===== config.mk =====
export PLATFORM = asap7
export DESIGN_NAME = btn_event
export DESIGN_NICKNAME = d
export VERILOG_FILES = /design/src/rtl/btn_event_pkg.sv /design/src/rtl/btn_event_ch.sv /design/src/rtl/btn_event.sv
export SDC_FILE = /design/constraint.sdc
export NUM_CORES = 1
export LEC_CHECK = 0
export BUFFER_PORTS_ARGS = -buffer_cell BUFx2_ASAP7_75t_R
export CORE_UTILIZATION = 30
export CORNER = BC
export CTS_CLUSTER_DIAMETER = 8
export DETAILED_ROUTE_END_ITERATION = 16
export GPL_TIMING_DRIVEN = 1
export MAX_ROUTING_LAYER = M5
export SLEW_MARGIN = 10
export SYNTH_ARGS = -nofsm -noshare
export SYNTH_HDL_FRONTEND = slang
export SYNTH_SLANG_ARGS = --single-unit

===== constraint.sdc =====
# times in ps, capacitances in fF
create_clock -name clk -period 566 [get_ports clk]
set_input_delay 56.6 -clock clk [delete_from_list [all_inputs] [get_ports clk]]
set_output_delay 56.6 -clock clk [all_outputs]
set_load 10 [all_outputs]

===== src/rtl/btn_event_pkg.sv =====
// Shared definitions for the button click classifier: channel state encoding
// and default timing constants (in 1 ms ticks).
package btn_event_pkg;

  typedef enum logic [2:0] {
    IDLE    = 3'd0,
    PRESSED = 3'd1,
    LHELD   = 3'd2,
    WAIT2   = 3'd3,
    PRESS2  = 3'd4
  } state_t;

  localparam int DEF_LONG_MS = 1000;
  localparam int DEF_DBL_MS  = 300;

  function automatic int max_int(input int a, input int b);
    return (a > b) ? a : b;
  endfunction

endpackage


===== src/rtl/btn_event_ch.sv =====
// One button channel: edge detector, click-classification FSM and tick counter.
// Event outputs are registered one-clock pulses.
module btn_event_ch
  import btn_event_pkg::*;
#(
  parameter int LONG_MS = DEF_LONG_MS,
  parameter int DBL_MS  = DEF_DBL_MS
) (
  input  logic   clk,
  input  logic   rst_n,
  input  logic   tick,
  input  logic   btn,
  output logic   short_press,
  output logic   long_press,
  output logic   dbl_click,
  output state_t state_dbg
);

  localparam int MAX_MS = max_int(LONG_MS, DBL_MS);
  localparam int CW     = $clog2(MAX_MS);
  localparam logic [CW-1:0] LONG_LAST = CW'(LONG_MS - 1);
  localparam logic [CW-1:0] DBL_LAST  = CW'(DBL_MS - 1);

  state_t        state, state_n;
  logic [CW-1:0] cnt, cnt_n;
  logic          prev;
  logic          rise, fall;
  logic          short_n, long_n, dbl_n;

  assign rise      = btn & ~prev;
  assign fall      = ~btn & prev;
  assign state_dbg = state;

  // prev resets high so a button held through reset never looks like a press.
  always_ff @(posedge clk or negedge rst_n) begin
    if (!rst_n) begin
      state       <= IDLE;
      cnt         <= '0;
      prev        <= 1'b1;
      short_press <= 1'b0;
      long_press  <= 1'b0;
      dbl_click   <= 1'b0;
    end else begin
      state       <= state_n;
      cnt         <= cnt_n;
      prev        <= btn;
      short_press <= short_n;
      long_press  <= long_n;
      dbl_click   <= dbl_n;
    end
  end

  // Edges are tested before timeouts so an edge wins a same-cycle collision.
  always_comb begin
    state_n = state;
    cnt_n   = cnt;
    short_n = 1'b0;
    long_n  = 1'b0;
    dbl_n   = 1'b0;
    case (state)
      IDLE: begin
        if (rise) begin
          state_n = PRESSED;
          cnt_n   = '0;
        end
      end
      PRESSED: begin
        if (fall) begin
          state_n = WAIT2;
          cnt_n   = '0;
        end else if (tick) begin
          if (cnt == LONG_LAST) begin
            long_n  = 1'b1;
            state_n = LHELD;
            cnt_n   = '0;
          end else begin
            cnt_n = cnt + 1'b1;
          end
        end
      end
      LHELD: begin
        if (fall) begin
          state_n = IDLE;
          cnt_n   = '0;
        end
      end
      WAIT2: begin
        if (rise) begin
          dbl_n   = 1'b1;
          state_n = PRESS2;
          cnt_n   = '0;
        end else if (tick) begin
          if (cnt == DBL_LAST) begin
            short_n = 1'b1;
            state_n = IDLE;
            cnt_n   = '0;
          end else begin
            cnt_n = cnt + 1'b1;
          end
        end
      end
      PRESS2: begin
        if (fall) begin
          state_n = IDLE;
          cnt_n   = '0;
        end
      end
      default: begin
        state_n = IDLE;
        cnt_n   = '0;
      end
    endcase
  end

endmodule


===== src/rtl/btn_event.sv =====
// Per-button click classifier: N independent channels turning debounced levels
// into short-press, long-press and double-click pulses.
module btn_event
  import btn_event_pkg::*;
#(
  parameter int N       = 2,
  parameter int LONG_MS = DEF_LONG_MS,
  parameter int DBL_MS  = DEF_DBL_MS
) (
  input  logic           clk,
  input  logic           rst_n,
  input  logic           tick,
  input  logic [N-1:0]   btnDb,
  output logic [N-1:0]   shortPress,
  output logic [N-1:0]   longPress,
  output logic [N-1:0]   dblClick,
  output logic [3*N-1:0] dbg_state
);

  for (genvar i = 0; i < N; i++) begin : g_ch
    state_t st;

    btn_event_ch #(
      .LONG_MS (LONG_MS),
      .DBL_MS  (DBL_MS)
    ) u_ch (
      .clk         (clk),
      .rst_n       (rst_n),
      .tick        (tick),
      .btn         (btnDb[i]),
      .short_press (shortPress[i]),
      .long_press  (longPress[i]),
      .dbl_click   (dblClick[i]),
      .state_dbg   (st)
    );

    assign dbg_state[3*i +: 3] = st;
  end

endmodule


==> results of run 1 <==
-- final cells by class --
class	count	area [sq um]
Tap cell	72	2.100
Fill cell	489	62.56
Clock inverter	1	0.07290
Tie cell	34	1.487
Multi-Input combinational cell	136	13.47
Clock buffer	7	0.5103
Timing Repair Buffer	16	1.166
Sequential cell	34	12.89
Inverter	40	1.793
-- state kept, by name, indices dropped and copies added (netlist names) --
signal and flops:
g_ch.u_ch.prev 2, g_ch.u_ch.dbl_click 2, g_ch.u_ch.state_dbg 6, g_ch.u_ch.short_press 2
g_ch.u_ch.long_press 2, g_ch.u_ch.cnt 20
-- synthesized netlist by cell type --
cell	number	share of area, %
AO221x1_ASAP7_75t_R	1	0.49
DFFASRHQNx1_ASAP7_75t_R	34	43
AO32x1_ASAP7_75t_R	12	4.7
OR3x1_ASAP7_75t_R	14	4.1
AND4x1_ASAP7_75t_R	7	2.4
AND3x1_ASAP7_75t_R	7	2.1
AOI21x1_ASAP7_75t_R	5	2.0
NAND3x1_ASAP7_75t_R	1	0.54
BUFx6f_ASAP7_75t_R	4	2.0
INVx1_ASAP7_75t_R	37	5.4
AND2x2_ASAP7_75t_R	6	1.8
BUFx2_ASAP7_75t_R	10	2.4
OA211x2_ASAP7_75t_R	3	1.2
AO21x1_ASAP7_75t_R	22	6.5
AO21x2_ASAP7_75t_R	1	0.34
BUFx12f_ASAP7_75t_R	1	0.88
OA21x2_ASAP7_75t_R	8	2.7
OR2x2_ASAP7_75t_R	9	2.6
NAND2x1_ASAP7_75t_R	6	1.8
NOR3x1_ASAP7_75t_R	1	0.54
AO22x2_ASAP7_75t_R	1	0.49
OAI21x1_ASAP7_75t_R	5	2.0
AND5x1_ASAP7_75t_R	2	0.78
OAI22x1_ASAP7_75t_R	2	0.98
OR4x1_ASAP7_75t_R	6	2.1
OR2x4_ASAP7_75t_R	1	0.39
INVx2_ASAP7_75t_R	3	0.59
OR5x1_ASAP7_75t_R	2	0.78
TIEHIx1_ASAP7_75t_R	1	0.15
NOR2x1_ASAP7_75t_R	14	4.1
-- logic make-up after synthesis --
group | after synthesis
compound gates | 60
simple gates | 76
buf+inv | 55
other cells | 1
flops | 34
-- worst register-to-register path: cells and delay by family (launching register included) --
family	cells	stage delay, ps
flops	1	52
simple gates	2	63
compound gates	3	125
buf+inv	1	10
-- power groups by stage --
stage	logic [W]	registers (W)	clock network, W
6_report	0.000216	0.000102	0.0000479
4_1_cts	0.000216	0.000102	0.0000493
2_1_floorplan	0.000230	0.0000927	0
3_5_place_dp	0.000216	0.000104	0
5_1_grt	0.000226	0.000103	0.0000512
3_3_place_gp	0.000215	0.000104	0
-- routing by layer --
metal  track usage (%)  vias to the layer above
M7                   -                        -
M6                   -                        0
M5               1.489                        0
M4               1.179                       14
M3               8.730                       68
M2               10.39                     1176
M1                   -                      822
-- per-stage QoR --
step	power, W	utilization, %
floorplan	0.0003223	-
global placement	0.0003186	34.26
detailed placement	0.0003197	34.26
CTS	0.0003672	34.87
global route	0.0003798	34.87
finish	0.0003652	34.87
-- path summary, 6_finish.rpt --
kind / startpoint / end / slack [ps] / depth (start not counted)
worst max register to register: g_ch[0].u_ch.cnt[4]$_DFFE_PN0P_ / g_ch[0].u_ch.cnt[2]$_DFFE_PN0P_ / 313 / 6
worst min register to register: g_ch[1].u_ch.cnt[2]$_DFFE_PN0P_ / g_ch[1].u_ch.cnt[2]$_DFFE_PN0P_ / 45 / 1
worst max-delay path: g_ch[0].u_ch.cnt[4]$_DFFE_PN0P_ / g_ch[0].u_ch.cnt[2]$_DFFE_PN0P_ / 313 / 6
max in group asynchronous: rst_n / g_ch[0].u_ch.prev$_DFF_PN1_ / 481 / 1
worst min-delay path: btnDb[1] / g_ch[1].u_ch.prev$_DFF_PN1_ / 18 / 1
min in group asynchronous: rst_n / g_ch[1].u_ch.state_dbg[1]$_DFFE_PN0P_ / 33 / 1
==> summary.md, run 1 <==
| Metric | Value |
|---|---|
| Switching power as a share of total power | `50.26%` |
| Global placer's final weighted congestion | `~0.57` |
| Cell family with the largest share of critical-path delay | `compound AO/OA/AOI/OAI gates` |
| Root buf cell | `BUFx2_ASAP7_75t_R` |
| Path category of the worst min-delay check | `in -> reg` |
| Detailed placement HPWL | `between 300 and 400 um` |
| Post-route insts no fill | `340` |
| Startpoint Class | `register` |
| Endpoint class of the critical path | `register` |
| DR WL M3 | `239 um` |
| WL final | `498 um` |
| Area growth syn-to-layout | `12.49%` |
| Maximum ir drop on the vdd rail | `about 3.2 mV` |
| Fraction of the cycle the final worst path needs | `~45%` |
| Gr ovfl total | `0` |
| Critical path data required time | `between 600 and 700 ps` |
| Area of the die | `~140 sq um` |
| Post-synthesis share of cell area spent on full adders, half adders and majority gates | `0%` |
| Final-stage net count | `roughly 270` |
| Diodes inserted | `0` |
| Synthesized instance count | `around 230` |
| DRC violation count after routing | `0` |
| Xor and xnor area share after synthesis | `0%` |
| Share of total power in sequential cells | `between 20% and 30%` |
| Clock Sinks | `34` |
| Clock network latency to the later pin of the worst-skew pair | `approximately 38 ps` |
| PostCTS Resize Cnt | `0` |
| Area of the placeable core | `around 96 sq um` |
| Buffers inserted during post-CTS setup optimization | `0` |
| Port bufs | `16` |
| Setup WS post-layout | `between 300 and 400 ps` |
| Tightest slew margin relative to the limit | `about two thirds` |
| Yosys warning total | `1` |
| Vias post-DR | `between 2000 and 2500` |
| Die width | `~12 um` |
| Pin count of the biggest net entering global routing | `35` |
| Commonest cells after routing, fill and taps aside | `INVx1_ASAP7_75t_R (37), DFFASRHQNx1_ASAP7_75t_R (34), TIEHIx1_ASAP7_75t_R (34)` |
| Global-route wire length before repair | `around 830 um` |
| Final Max Slew Viols | `0` |
| Worst-path maximum fanout | `19` |
| Library cell contributing the largest single delay on the critical path | `AO32x1_ASAP7_75t_R` |
| Average detailed-routed wire length per instance | `between 1 and 1.5 um` |
| Total Routing Usage GR | `~5.8%` |
| Count of endpoints failing hold in the final timing report | `0` |
| Worst Skew | `around 3.1 ps` |
| Share of synthesized cell area in and, or, nand and nor gates | `23.95%` |
| Power per cell area | `~11000 nW/um^2` |
| Ordered cell list for the critical path | `INVx2, OR5x1, OR4x1, AO32x1, OA211x2, AO221x1` |
| Layout cell share with drive strength beyond 1 | `20.90%` |
| Die Y | `between 10 and 15 um` |
| Cell area after synthesis | `29.77 sq um` |
| Fraction of the yosys area taken by sequential cells | `43.29%` |
| Crit-path max cell delay | `roughly 53 ps` |
| Initial Utilization | `31.00%` |
| DR WL M4 | `33 um` |
| Via count of the first global-routing pass | `just under 2000` |
| Std-Cell Rows | `36` |
| Via density per instance | `a little over 6` |
| Dpl ws | `317.7 ps` |
| Critical path start-end classification | `reg -> reg` |
| Outcome | `completed` |
| Number of ports placed on the die boundary | `17` |
| CTS tree | `built` |
| Dpl cells | `332` |
| Worst slew pin tran | `around 110 ps` |
| Number of storage elements in the synthesis netlist | `34` |
| Uppermost layer routed | `M5` |
| Critical path data arrival time | `288 ps` |
| Most common cell after layout, fill and taps aside | `INVx1_ASAP7_75t_R` |
| Internal Power | `0.0001816 W` |
| Detailed Routing Iterations Pass 1 | `4` |
| Fin Setup TNS | `0 ps` |
| Complex-gate fraction of the synthesized area | `a little over a fifth` |
| Hold bufs inserted after CTS | `0` |
| Number of buffer and inverter instances along the worst setup path | `1` |
| Number of levels the H-tree was split into | `2` |
| Dominant combinational cell family by area after synthesis | `simple AND/OR/NAND/NOR gates` |
| Post-route antenna net violation count | `0` |
| Combinational share of power | `59.1%` |
| TritonCTS buffer count | `5` |
| Number of violations reported at the end of detailed-routing iteration 0 | `60` |
| Post-Syn Area per Cell | `between 0.1 and 0.15 sq um` |
| Achievable frequency | `a little under 4 GHz` |
| Detailed-routing wirelength on M2 | `between 200 and 250 um` |
| P_leak | `roughly 15 nW` |
| Hold Slack | `roughly 18 ps` |
| Placed inst area | `roughly 33 sq um` |
| Final instance area | `33.49 sq um` |
| Count of unique library cells instantiated by Yosys | `30` |
| Reg clk slew, reported paths | `~24 ps` |
| Count of final setup violators | `0` |
| Max-capacitance violation count | `0` |
| Clock Tree Buf Depth | `2` |
| RSZ-0062 raised after global routing | `false` |
| Switching power of the nets | `roughly 0.00018 W` |
| Final min period | `253.3 ps` |
| Clock Power Share | `13.1%` |
Note: power is estimated with default switching activity, not from simulation.
==> inputs of run 2 (changes only) <==
--- a/config.mk
+++ b/config.mk
@@ -5,6 +5,7 @@
 export SDC_FILE = /design/constraint.sdc
 export NUM_CORES = 1
 export LEC_CHECK = 0
+export ABC_AREA = 1
 export BUFFER_PORTS_ARGS = -buffer_cell BUFx2_ASAP7_75t_R
 export CORE_UTILIZATION = 30
 export CORNER = BC
==> constraint.sdc (replaced) <==
# times in ps, capacitances in fF
create_clock -name clk -period 220 [get_ports clk]
set_input_delay 22 -clock clk [delete_from_list [all_inputs] [get_ports clk]]
set_output_delay 22 -clock clk [all_outputs]
set_load 10 [all_outputs]
==> run 2 against run 1 <==
Net effect:
- hold slack worse by 16 ps
- final area is 33% higher
- sequential power grew to 2.5 times the previous value
- maximum frequency is 20% higher
- critical path type unchanged
- area after synthesis is 29% higher
- flip-flop and latch count stayed put
==> summary.md, run 2 <==
| Metric | Value |
|---|---|
| Outcome | `completed` |
| Layout cell share with drive strength beyond 1 | `approximately a quarter` |
| RSZ-0062 raised after global routing | `false` |
| Die Y | `approximately 13 um` |
| Synthesized instance count | `292` |
| TritonCTS buffer count | `5` |
| Hold Slack | `2.844 ps` |
| Worst r2r dst | `g_ch[1].u_ch.cnt[8]$_DFFE_PN0P_` |
| Cell area after synthesis | `around 38 sq um` |
| Top reg by flops | `g_ch.u_ch.cnt` |
| DR WL M4 | `31 um` |
| Number of flip-flops under the largest register name | `20` |
| Detailed-routing wirelength on M2 | `between 200 and 250 um` |
| DR WL M3 | `~320 um` |
| Fraction of the cycle the final worst path needs | `around 96%` |
| Beginning of the worst register-to-register path | `g_ch[1].u_ch.state_dbg[2]$_DFFE_PN0P_` |
| Yosys warning total | `1` |
| Clock Sinks | `34` |
| Count of endpoints failing hold in the final timing report | `0` |
| Die width | `13.32 um` |
| Endpoint class of the critical path | `register` |
| Share of flip-flops with an asynchronous set or reset | `100.0%` |
| Fraction of the yosys area taken by sequential cells | `33.50%` |
| WL final | `~600 um` |
| Average detailed-routed wire length per instance | `roughly 1.4 um` |
| DRC violation count after routing | `0` |
| Clock network latency to the later pin of the worst-skew pair | `around 42 ps` |
| Count of final setup violators | `0` |
| Fill cell instance count of the final layout | `600` |
| Fin Setup TNS | `0 ps` |
| Tightest slew margin relative to the limit | `between 70 and 80%` |
| Worst Skew | `2.677 ps` |
| Diodes inserted | `0` |
| Final-stage net count | `about 360` |
| Detailed Routing Iterations Pass 1 | `2` |
| Std-Cell Rows | `slightly above 40` |
| Critical path data required time | `258 ps` |
| Total Routing Usage GR | `~6%` |
| Final min period | `between 200 and 250 ps` |
| Largest cells by area after synthesis | `DFFASRHQNx1_ASAP7_75t_R (33%), NAND2x1_ASAP7_75t_R (13%), OAI21x1_ASAP7_75t_R (9.4%)` |
| Worst slew pin tran | `roughly 95 ps` |
| Power per cell area | `25560 nW/um^2` |
| Count of unique library cells instantiated by Yosys | `29` |
| Reg2Reg Setup Slack | `around 9.7 ps` |
| Final Max Slew Viols | `0` |
| Gr ovfl total | `0` |
| Maximum ir drop on the vdd rail | `between 10 and 15 mV` |
| Global-route wire length before repair | `~1.1 mm` |
| Worst setup path start | `g_ch[1].u_ch.state_dbg[2]$_DFFE_PN0P_` |
| Startpoint Class | `register` |
| Initial Utilization | `30.80%` |
| Port bufs | `16` |
| Synth area leader | `DFFASRHQNx1_ASAP7_75t_R` |
| CTS tree | `built` |
| Global placer's final weighted congestion | `approximately 0.50` |
| Final core utilization | `35.76%` |
| Ranking of synthesized cells by instance count | `NAND2x1_ASAP7_75t_R (58), INVx1_ASAP7_75t_R (39), DFFASRHQNx1_ASAP7_75t_R (34), NOR2x1_ASAP7_75t_R (33), OAI21x1_ASAP7_75t_R (31)` |
| Area of the placeable core | `between 100 and 150 sq um` |
| Number of levels the H-tree was split into | `2` |
| Worst-path maximum fanout | `15` |
| Area growth syn-to-layout | `16.10%` |
| Commonest cells after routing, fill and taps aside | `NAND2x1_ASAP7_75t_R (58), INVx1_ASAP7_75t_R (39), DFFASRHQNx1_ASAP7_75t_R (34), TIEHIx1_ASAP7_75t_R (34), NOR2x1_ASAP7_75t_R (33)` |
| Post-route antenna net violation count | `0` |
| Post-route insts no fill | `~440` |
| Achievable frequency | `around 4.8 GHz` |
| Reg clk slew, reported paths | `17 ps` |
| Path category of the worst min-delay check | `in -> async` |
| Clock Tree Buf Depth | `2` |
| Most frequently used flop master after synthesis | `DFFASRHQNx1_ASAP7_75t_R` |
| Max-capacitance violation count | `0` |
| Root buf cell | `BUFx4_ASAP7_75t_R` |
| Most common cell after layout, fill and taps aside | `NAND2x1_ASAP7_75t_R` |
| Pin count of the biggest net entering global routing | `27` |
| Top-area cell type share of the netlist area | `between 30% and 40%` |
| Via count of the first global-routing pass | `between 2000 and 2500` |
| Number of violations reported at the end of detailed-routing iteration 0 | `8` |
| Critical path start-end classification | `reg -> reg` |
| Most frequent cell after synthesis | `NAND2x1_ASAP7_75t_R` |
| Number of storage elements in the synthesis netlist | `34` |
| Post-Syn Area per Cell | `roughly 0.13 sq um` |
| Vias post-DR | `between 2000 and 2500` |
| Detailed placement HPWL | `roughly 490 um` |
| Critical path data arrival time | `around 250 ps` |
| Via density per instance | `roughly 5.4` |
| Dpl cells | `roughly 420` |
| Area of the die | `177.5 sq um` |
| Worst Reg2Reg Path Length in Cells | `9` |
| P_leak | `~22 nW` |
| Number of ports placed on the die boundary | `17` |
==> run 2: changes by cell type after synthesis, moves of 7 or more <==
cell,before,now
NAND2x1_ASAP7_75t_R,6,58
OAI21x1_ASAP7_75t_R,5,31
AO21x1_ASAP7_75t_R,22,3
NOR2x1_ASAP7_75t_R,14,33
OR3x1_ASAP7_75t_R,14,0
XOR2x2_ASAP7_75t_R,0,14
AO32x1_ASAP7_75t_R,12,0
AOI21x1_ASAP7_75t_R,5,16
NAND3x1_ASAP7_75t_R,1,9
OR2x2_ASAP7_75t_R,9,1
NAND2x2_ASAP7_75t_R,0,7
NOR3x1_ASAP7_75t_R,1,8
OA21x2_ASAP7_75t_R,8,1
==> run 2: logic make-up (layout without fill, tap and decap cells) <==
group	after synthesis	after routing	share of synthesized area, %
flops	34	34	33.50
buf+inv	60	88	9.435
xor+xnor	14	14	5.836
simple gates	132	132	35.92
compound gates	51	51	15.20
other cells	1	34	0.1137
==> run 2: layout make-up <==
| type | instances | area, sq um | share of cell area [%] |
|---|---|---|---|
| Inverter | 48 | 2.391 | 5.352 |
| Clock inverter | 1 | 0.08748 | 0.1958 |
| Clock buffer | 7 | 0.9185 | 2.056 |
| Sequential cell | 34 | 12.89 | 28.85 |
| Tie cell | 34 | 1.487 | 3.329 |
| Tap cell | 82 | 2.391 | 5.352 |
| Timing Repair Buffer | 32 | 2.595 | 5.809 |
| Multi-Input combinational cell | 197 | 21.91 | 49.05 |
==> run 2: how the worst max path moves through the flow <==
| stage | to | slack (ps) |
|---|---|---|
| after floorplan | g_ch[1].u_ch.cnt[9]$_DFFE_PN0P_ | 6 |
| after global placement | g_ch[1].u_ch.cnt[4]$_DFFE_PN0P_ | 15 |
| after detailed placement | g_ch[1].u_ch.cnt[4]$_DFFE_PN0P_ | 14 |
| after CTS | g_ch[1].u_ch.cnt[8]$_DFFE_PN0P_ | 12 |
| after global routing | g_ch[1].u_ch.cnt[8]$_DFFE_PN0P_ | 2 |
| final | g_ch[1].u_ch.cnt[8]$_DFFE_PN0P_ | 10 |
==> run 2: report_power, final <==
part | switching, W | leakage (nW) | internal, W
Combinational | 0.000473 | 17.8 | 0.000215
Sequential | 0.0000563 | 3.51 | 0.000202
Clock | 0.0000879 | 0.826 | 0.000108
==> run 2: timing repair <==
action | 4_1_cts | 5_1_grt
setup buffers | 0 | 0
gates resized for setup | 0 | 0
hold buffers | 6 | 0
setup endpoints to repair | 0 | 0
endpoints found under the hold margin | 29 | 0
==> run 2: critical path: stages, from the launching register on <==
cell and delay, ps:
DFFASRHQNx1_ASAP7_75t_R 61, NAND2x2_ASAP7_75t_R 24, NOR2x2_ASAP7_75t_R 14, NAND2x2_ASAP7_75t_R 15, INVx2_ASAP7_75t_R 11, OAI21x1_ASAP7_75t_R 18, NAND2x2_ASAP7_75t_R 12, BUFx6f_ASAP7_75t_R 21
NAND2x1_ASAP7_75t_R 15, OAI21x1_ASAP7_75t_R 10
==> run 2: layer usage <==
| layer | track usage (%) | share of wire, % | up-vias |
|---|---|---|---|
| M7 | - | 0 | - |
| M6 | - | 0 | 0 |
| M5 | 1.276 | 2.1 | 0 |
| M4 | 1.410 | 5.0 | 16 |
| M3 | 9.552 | 53 | 77 |
| M2 | 10.13 | 40 | 1298 |
| M1 | - | - | 975 |
==> run 2: through the flow <==
step           worst slack [ps]  total power [W]  instance area [sq um]
3_5_place_dp              14.20        0.0009528                  43.23
4_1_cts                   11.52         0.001154                  44.67
2_1_floorplan             5.561        0.0008800                  39.92
6_report                  9.683         0.001142                  44.67
3_3_place_gp              14.68        0.0009478                  43.23
5_1_grt                   1.973         0.001188                  44.67
==> inputs of run 3 (changes only) <==
--- a/config.mk
+++ b/config.mk
@@ -7,10 +7,13 @@
 export LEC_CHECK = 0
 export ABC_AREA = 1
 export BUFFER_PORTS_ARGS = -buffer_cell BUFx2_ASAP7_75t_R
+export CORE_ASPECT_RATIO = 0.9
 export CORE_UTILIZATION = 30
 export CORNER = BC
+export CTS_BUF_LIST = BUFx4_ASAP7_75t_R BUFx8_ASAP7_75t_R BUFx16f_ASAP7_75t_R
 export CTS_CLUSTER_DIAMETER = 8
 export DETAILED_ROUTE_END_ITERATION = 16
+export GPL_ROUTABILITY_DRIVEN = 0
 export GPL_TIMING_DRIVEN = 1
 export MAX_ROUTING_LAYER = M5
 export SLEW_MARGIN = 10
==> run 3 against run 2 <==
Net effect:
- flip-flop and latch count is the same
- non-clock buffer count up 5
- power is 2.2% lower
- routed wire length rose by 1.3%
- clock skew grew 0.44 ps
- first-iteration DRC count rose to 5.1 times the previous value
- global-route usage barely moved
- cell count is 0.23% higher
- register-to-register slack about the same
- final area decreased by 0.20%
- combinational power is 3% higher
==> summary.md, run 3 (synthesized netlist as in run 2, its figures left out) <==
| Metric | Value |
|---|---|
| Outcome | `completed` |
| P_leak | `around 22 nW` |
| Path category of the worst min-delay check | `in -> reg` |
| Startpoint Class | `register` |
| Final-stage net count | `~360` |
| Average detailed-routed wire length per instance | `between 1 and 1.5 um` |
| Port bufs | `16` |
| Fill cell instance count of the final layout | `about 620` |
| Placed inst area | `about 43 sq um` |
| Critical path data arrival time | `roughly 250 ps` |
| Clock Sinks | `34` |
| Final min period | `~210 ps` |
| WL final | `between 600 and 700 um` |
| Most common cell on crit path | `NAND2x2_ASAP7_75t_R` |
| Achievable frequency | `4.738 GHz` |
| Detailed placement HPWL | `between 400 and 500 um` |
| Final Max Slew Viols | `0` |
| Clock Power Share | `about 14%` |
| Crit-path max cell delay | `59 ps` |
| Area of the die | `approximately 180 sq um` |
| Internal Power | `about 0.00049 W` |
| Ordered cell list for the critical path | `NAND2x2, NOR2x2, NAND2x2, INVx2, OAI21x1, NAND2x2, BUFx3, NAND2x1, OAI21x1` |
| Clock Tree Buf Depth | `2` |
| RSZ-0062 raised after global routing | `false` |
| TritonCTS buffer count | `5` |
| Share of total power in sequential cells | `between 20% and 30%` |
| Most common cell after layout, fill and taps aside | `NAND2x1_ASAP7_75t_R` |
| Clock network latency to the later pin of the worst-skew pair | `roughly 43 ps` |
| Std-Cell Rows | `39` |
| Layout cell share with drive strength beyond 1 | `between 20% and 30%` |
| Combinational share of power | `between 60% and 70%` |
| Commonest cells after routing, fill and taps aside | `NAND2x1_ASAP7_75t_R (58), INVx1_ASAP7_75t_R (39), DFFASRHQNx1_ASAP7_75t_R (34), TIEHIx1_ASAP7_75t_R (34), NOR2x1_ASAP7_75t_R (33)` |
| Count of final setup violators | `0` |
| Area of the placeable core | `125.1 sq um` |
| Number of levels the H-tree was split into | `2` |
| Via density per instance | `5.489` |
| Switching power of the nets | `~0.00063 W` |
| Global-route wire length before repair | `between 1 and 1.5 mm` |
| Vias post-DR | `2393` |
| DRC violation count after routing | `0` |
| Beginning of the worst register-to-register path | `g_ch[1].u_ch.state_dbg[2]$_DFFE_PN0P_` |
| Critical Path Sink | `g_ch[1].u_ch.cnt[3]$_DFFE_PN0P_` |
| Pin count of the biggest net entering global routing | `20` |
| Worst Skew | `just over 3 ps` |
| Critical path data required time | `~260 ps` |
| Tightest slew margin relative to the limit | `between 80% and 90%` |
| Count of endpoints failing hold in the final timing report | `0` |
| Gr ovfl total | `0` |
| Library cell contributing the largest single delay on the critical path | `DFFASRHQNx1_ASAP7_75t_R` |
| Worst r2r dst | `g_ch[1].u_ch.cnt[3]$_DFFE_PN0P_` |
| Switching power as a share of total power | `56.06%` |
| Final instance area | `about 45 sq um` |
| Critical path start-end classification | `reg -> reg` |
| Number of violations reported at the end of detailed-routing iteration 0 | `between 40 and 50` |
| Fraction of the cycle the final worst path needs | `a little over nine tenths` |
| Root buf cell | `BUFx4_ASAP7_75t_R` |
| Worst setup path start | `g_ch[1].u_ch.state_dbg[2]$_DFFE_PN0P_` |
| Max-capacitance violation count | `0` |
| Power per cell area | `between 20000 and 30000 nW/um^2` |
| Area growth syn-to-layout | `15.88%` |
| Fin Setup TNS | `0 ps` |
| Via count of the first global-routing pass | `~2300` |
| Die width | `approximately 14 um` |
| CTS tree | `built` |
| Number of flip-flops under the largest register name | `20` |
| Maximum ir drop on the vdd rail | `between 4 and 5 mV` |
| Endpoint class of the critical path | `register` |
| Die Y | `12.74 um` |
| Reg clk slew, reported paths | `about 17 ps` |
| Reg2Reg Setup Slack | `9 ps` |
| Diodes inserted | `0` |
| Number of ports placed on the die boundary | `17` |
| Post-route antenna net violation count | `0` |
| Initial Utilization | `approximately 31%` |
| Total Routing Usage GR | `~6%` |
| Final core utilization | `roughly 36%` |
| Top reg by flops | `g_ch.u_ch.cnt` |
| Worst slew pin tran | `55.70 ps` |
| Worst-path maximum fanout | `8` |
| Worst Reg2Reg Path Length in Cells | `9` |
| Detailed Routing Iterations Pass 1 | `3` |
-- run 3: layer usage --
metal | GRT usage [%] | up-vias | routed length [um]
M1 | - | 985 | -
M2 | 10.37 | 1332 | 273
M3 | 9.381 | 65 | 307
M4 | 1.074 | 11 | 28
M5 | 1.500 | 0 | 13
M6 | - | 0 | 0
M7 | - | - | 0
-- run 3: final cells by class --
cell class | count | area [sq um] | area share, %
Timing Repair Buffer | 37 | 2.872 | 6.442
Clock inverter | 3 | 0.2479 | 0.5559
Inverter | 48 | 2.391 | 5.363
Tie cell | 34 | 1.487 | 3.336
Sequential cell | 34 | 12.89 | 28.91
Clock buffer | 5 | 0.5103 | 1.145
Multi-Input combinational cell | 197 | 21.91 | 49.15
Tap cell | 78 | 2.274 | 5.101
-- run 3: stage by stage --
stage          total power [W]  setup slack (ps)  hold slack [ps]  cells
2_1_floorplan        0.0008800             5.561           -3.792    325
3_3_place_gp         0.0009577             16.21            25.64    418
3_5_place_dp         0.0009626             12.07            25.61    418
4_1_cts               0.001123             8.459            2.933    435
5_1_grt               0.001165             2.965            2.209    436
6_report              0.001117             8.939            4.377    436
-- run 3: power by group through the flow --
stage | sequential (W) | combinational, W | clock (W)
2_1_floorplan | 0.000253 | 0.000627 | 0
3_3_place_gp | 0.000259 | 0.000698 | 0
3_5_place_dp | 0.000260 | 0.000703 | 0
4_1_cts | 0.000256 | 0.000708 | 0.000160
5_1_grt | 0.000257 | 0.000740 | 0.000168
6_report | 0.000254 | 0.000707 | 0.000156
-- run 3: worst min-delay path by stage --
| stage | to | slack [ps] | depth (start not counted) | start |
|---|---|---|---|---|
| after floorplan | g_ch[0].u_ch.prev$_DFF_PN1_ | -4 | 0 | rst_n |
| after detailed placement | g_ch[1].u_ch.prev$_DFF_PN1_ | 26 | 1 | btnDb[1] |
| after CTS | g_ch[1].u_ch.prev$_DFF_PN1_ | 3 | 3 | btnDb[1] |
| after global routing | g_ch[1].u_ch.prev$_DFF_PN1_ | 2 | 3 | btnDb[1] |
| final | g_ch[1].u_ch.prev$_DFF_PN1_ | 4 | 3 | btnDb[1] |
| after global placement | g_ch[1].u_ch.prev$_DFF_PN1_ | 26 | 1 | btnDb[1] |
-- run 3: what timing repair did --
action	in CTS	in global routing
hold buffers	9	0
endpoints found under the hold margin	21	0
setup endpoints to repair	0	1
resized for setup	0	0
setup buffers	0	1
-- run 3: worst max-delay path: cells and delay by family (launching register included) --
family	cells	cell delay, ps
buf+inv	2	35
simple gates	5	81
flops	1	59
compound gates	2	27
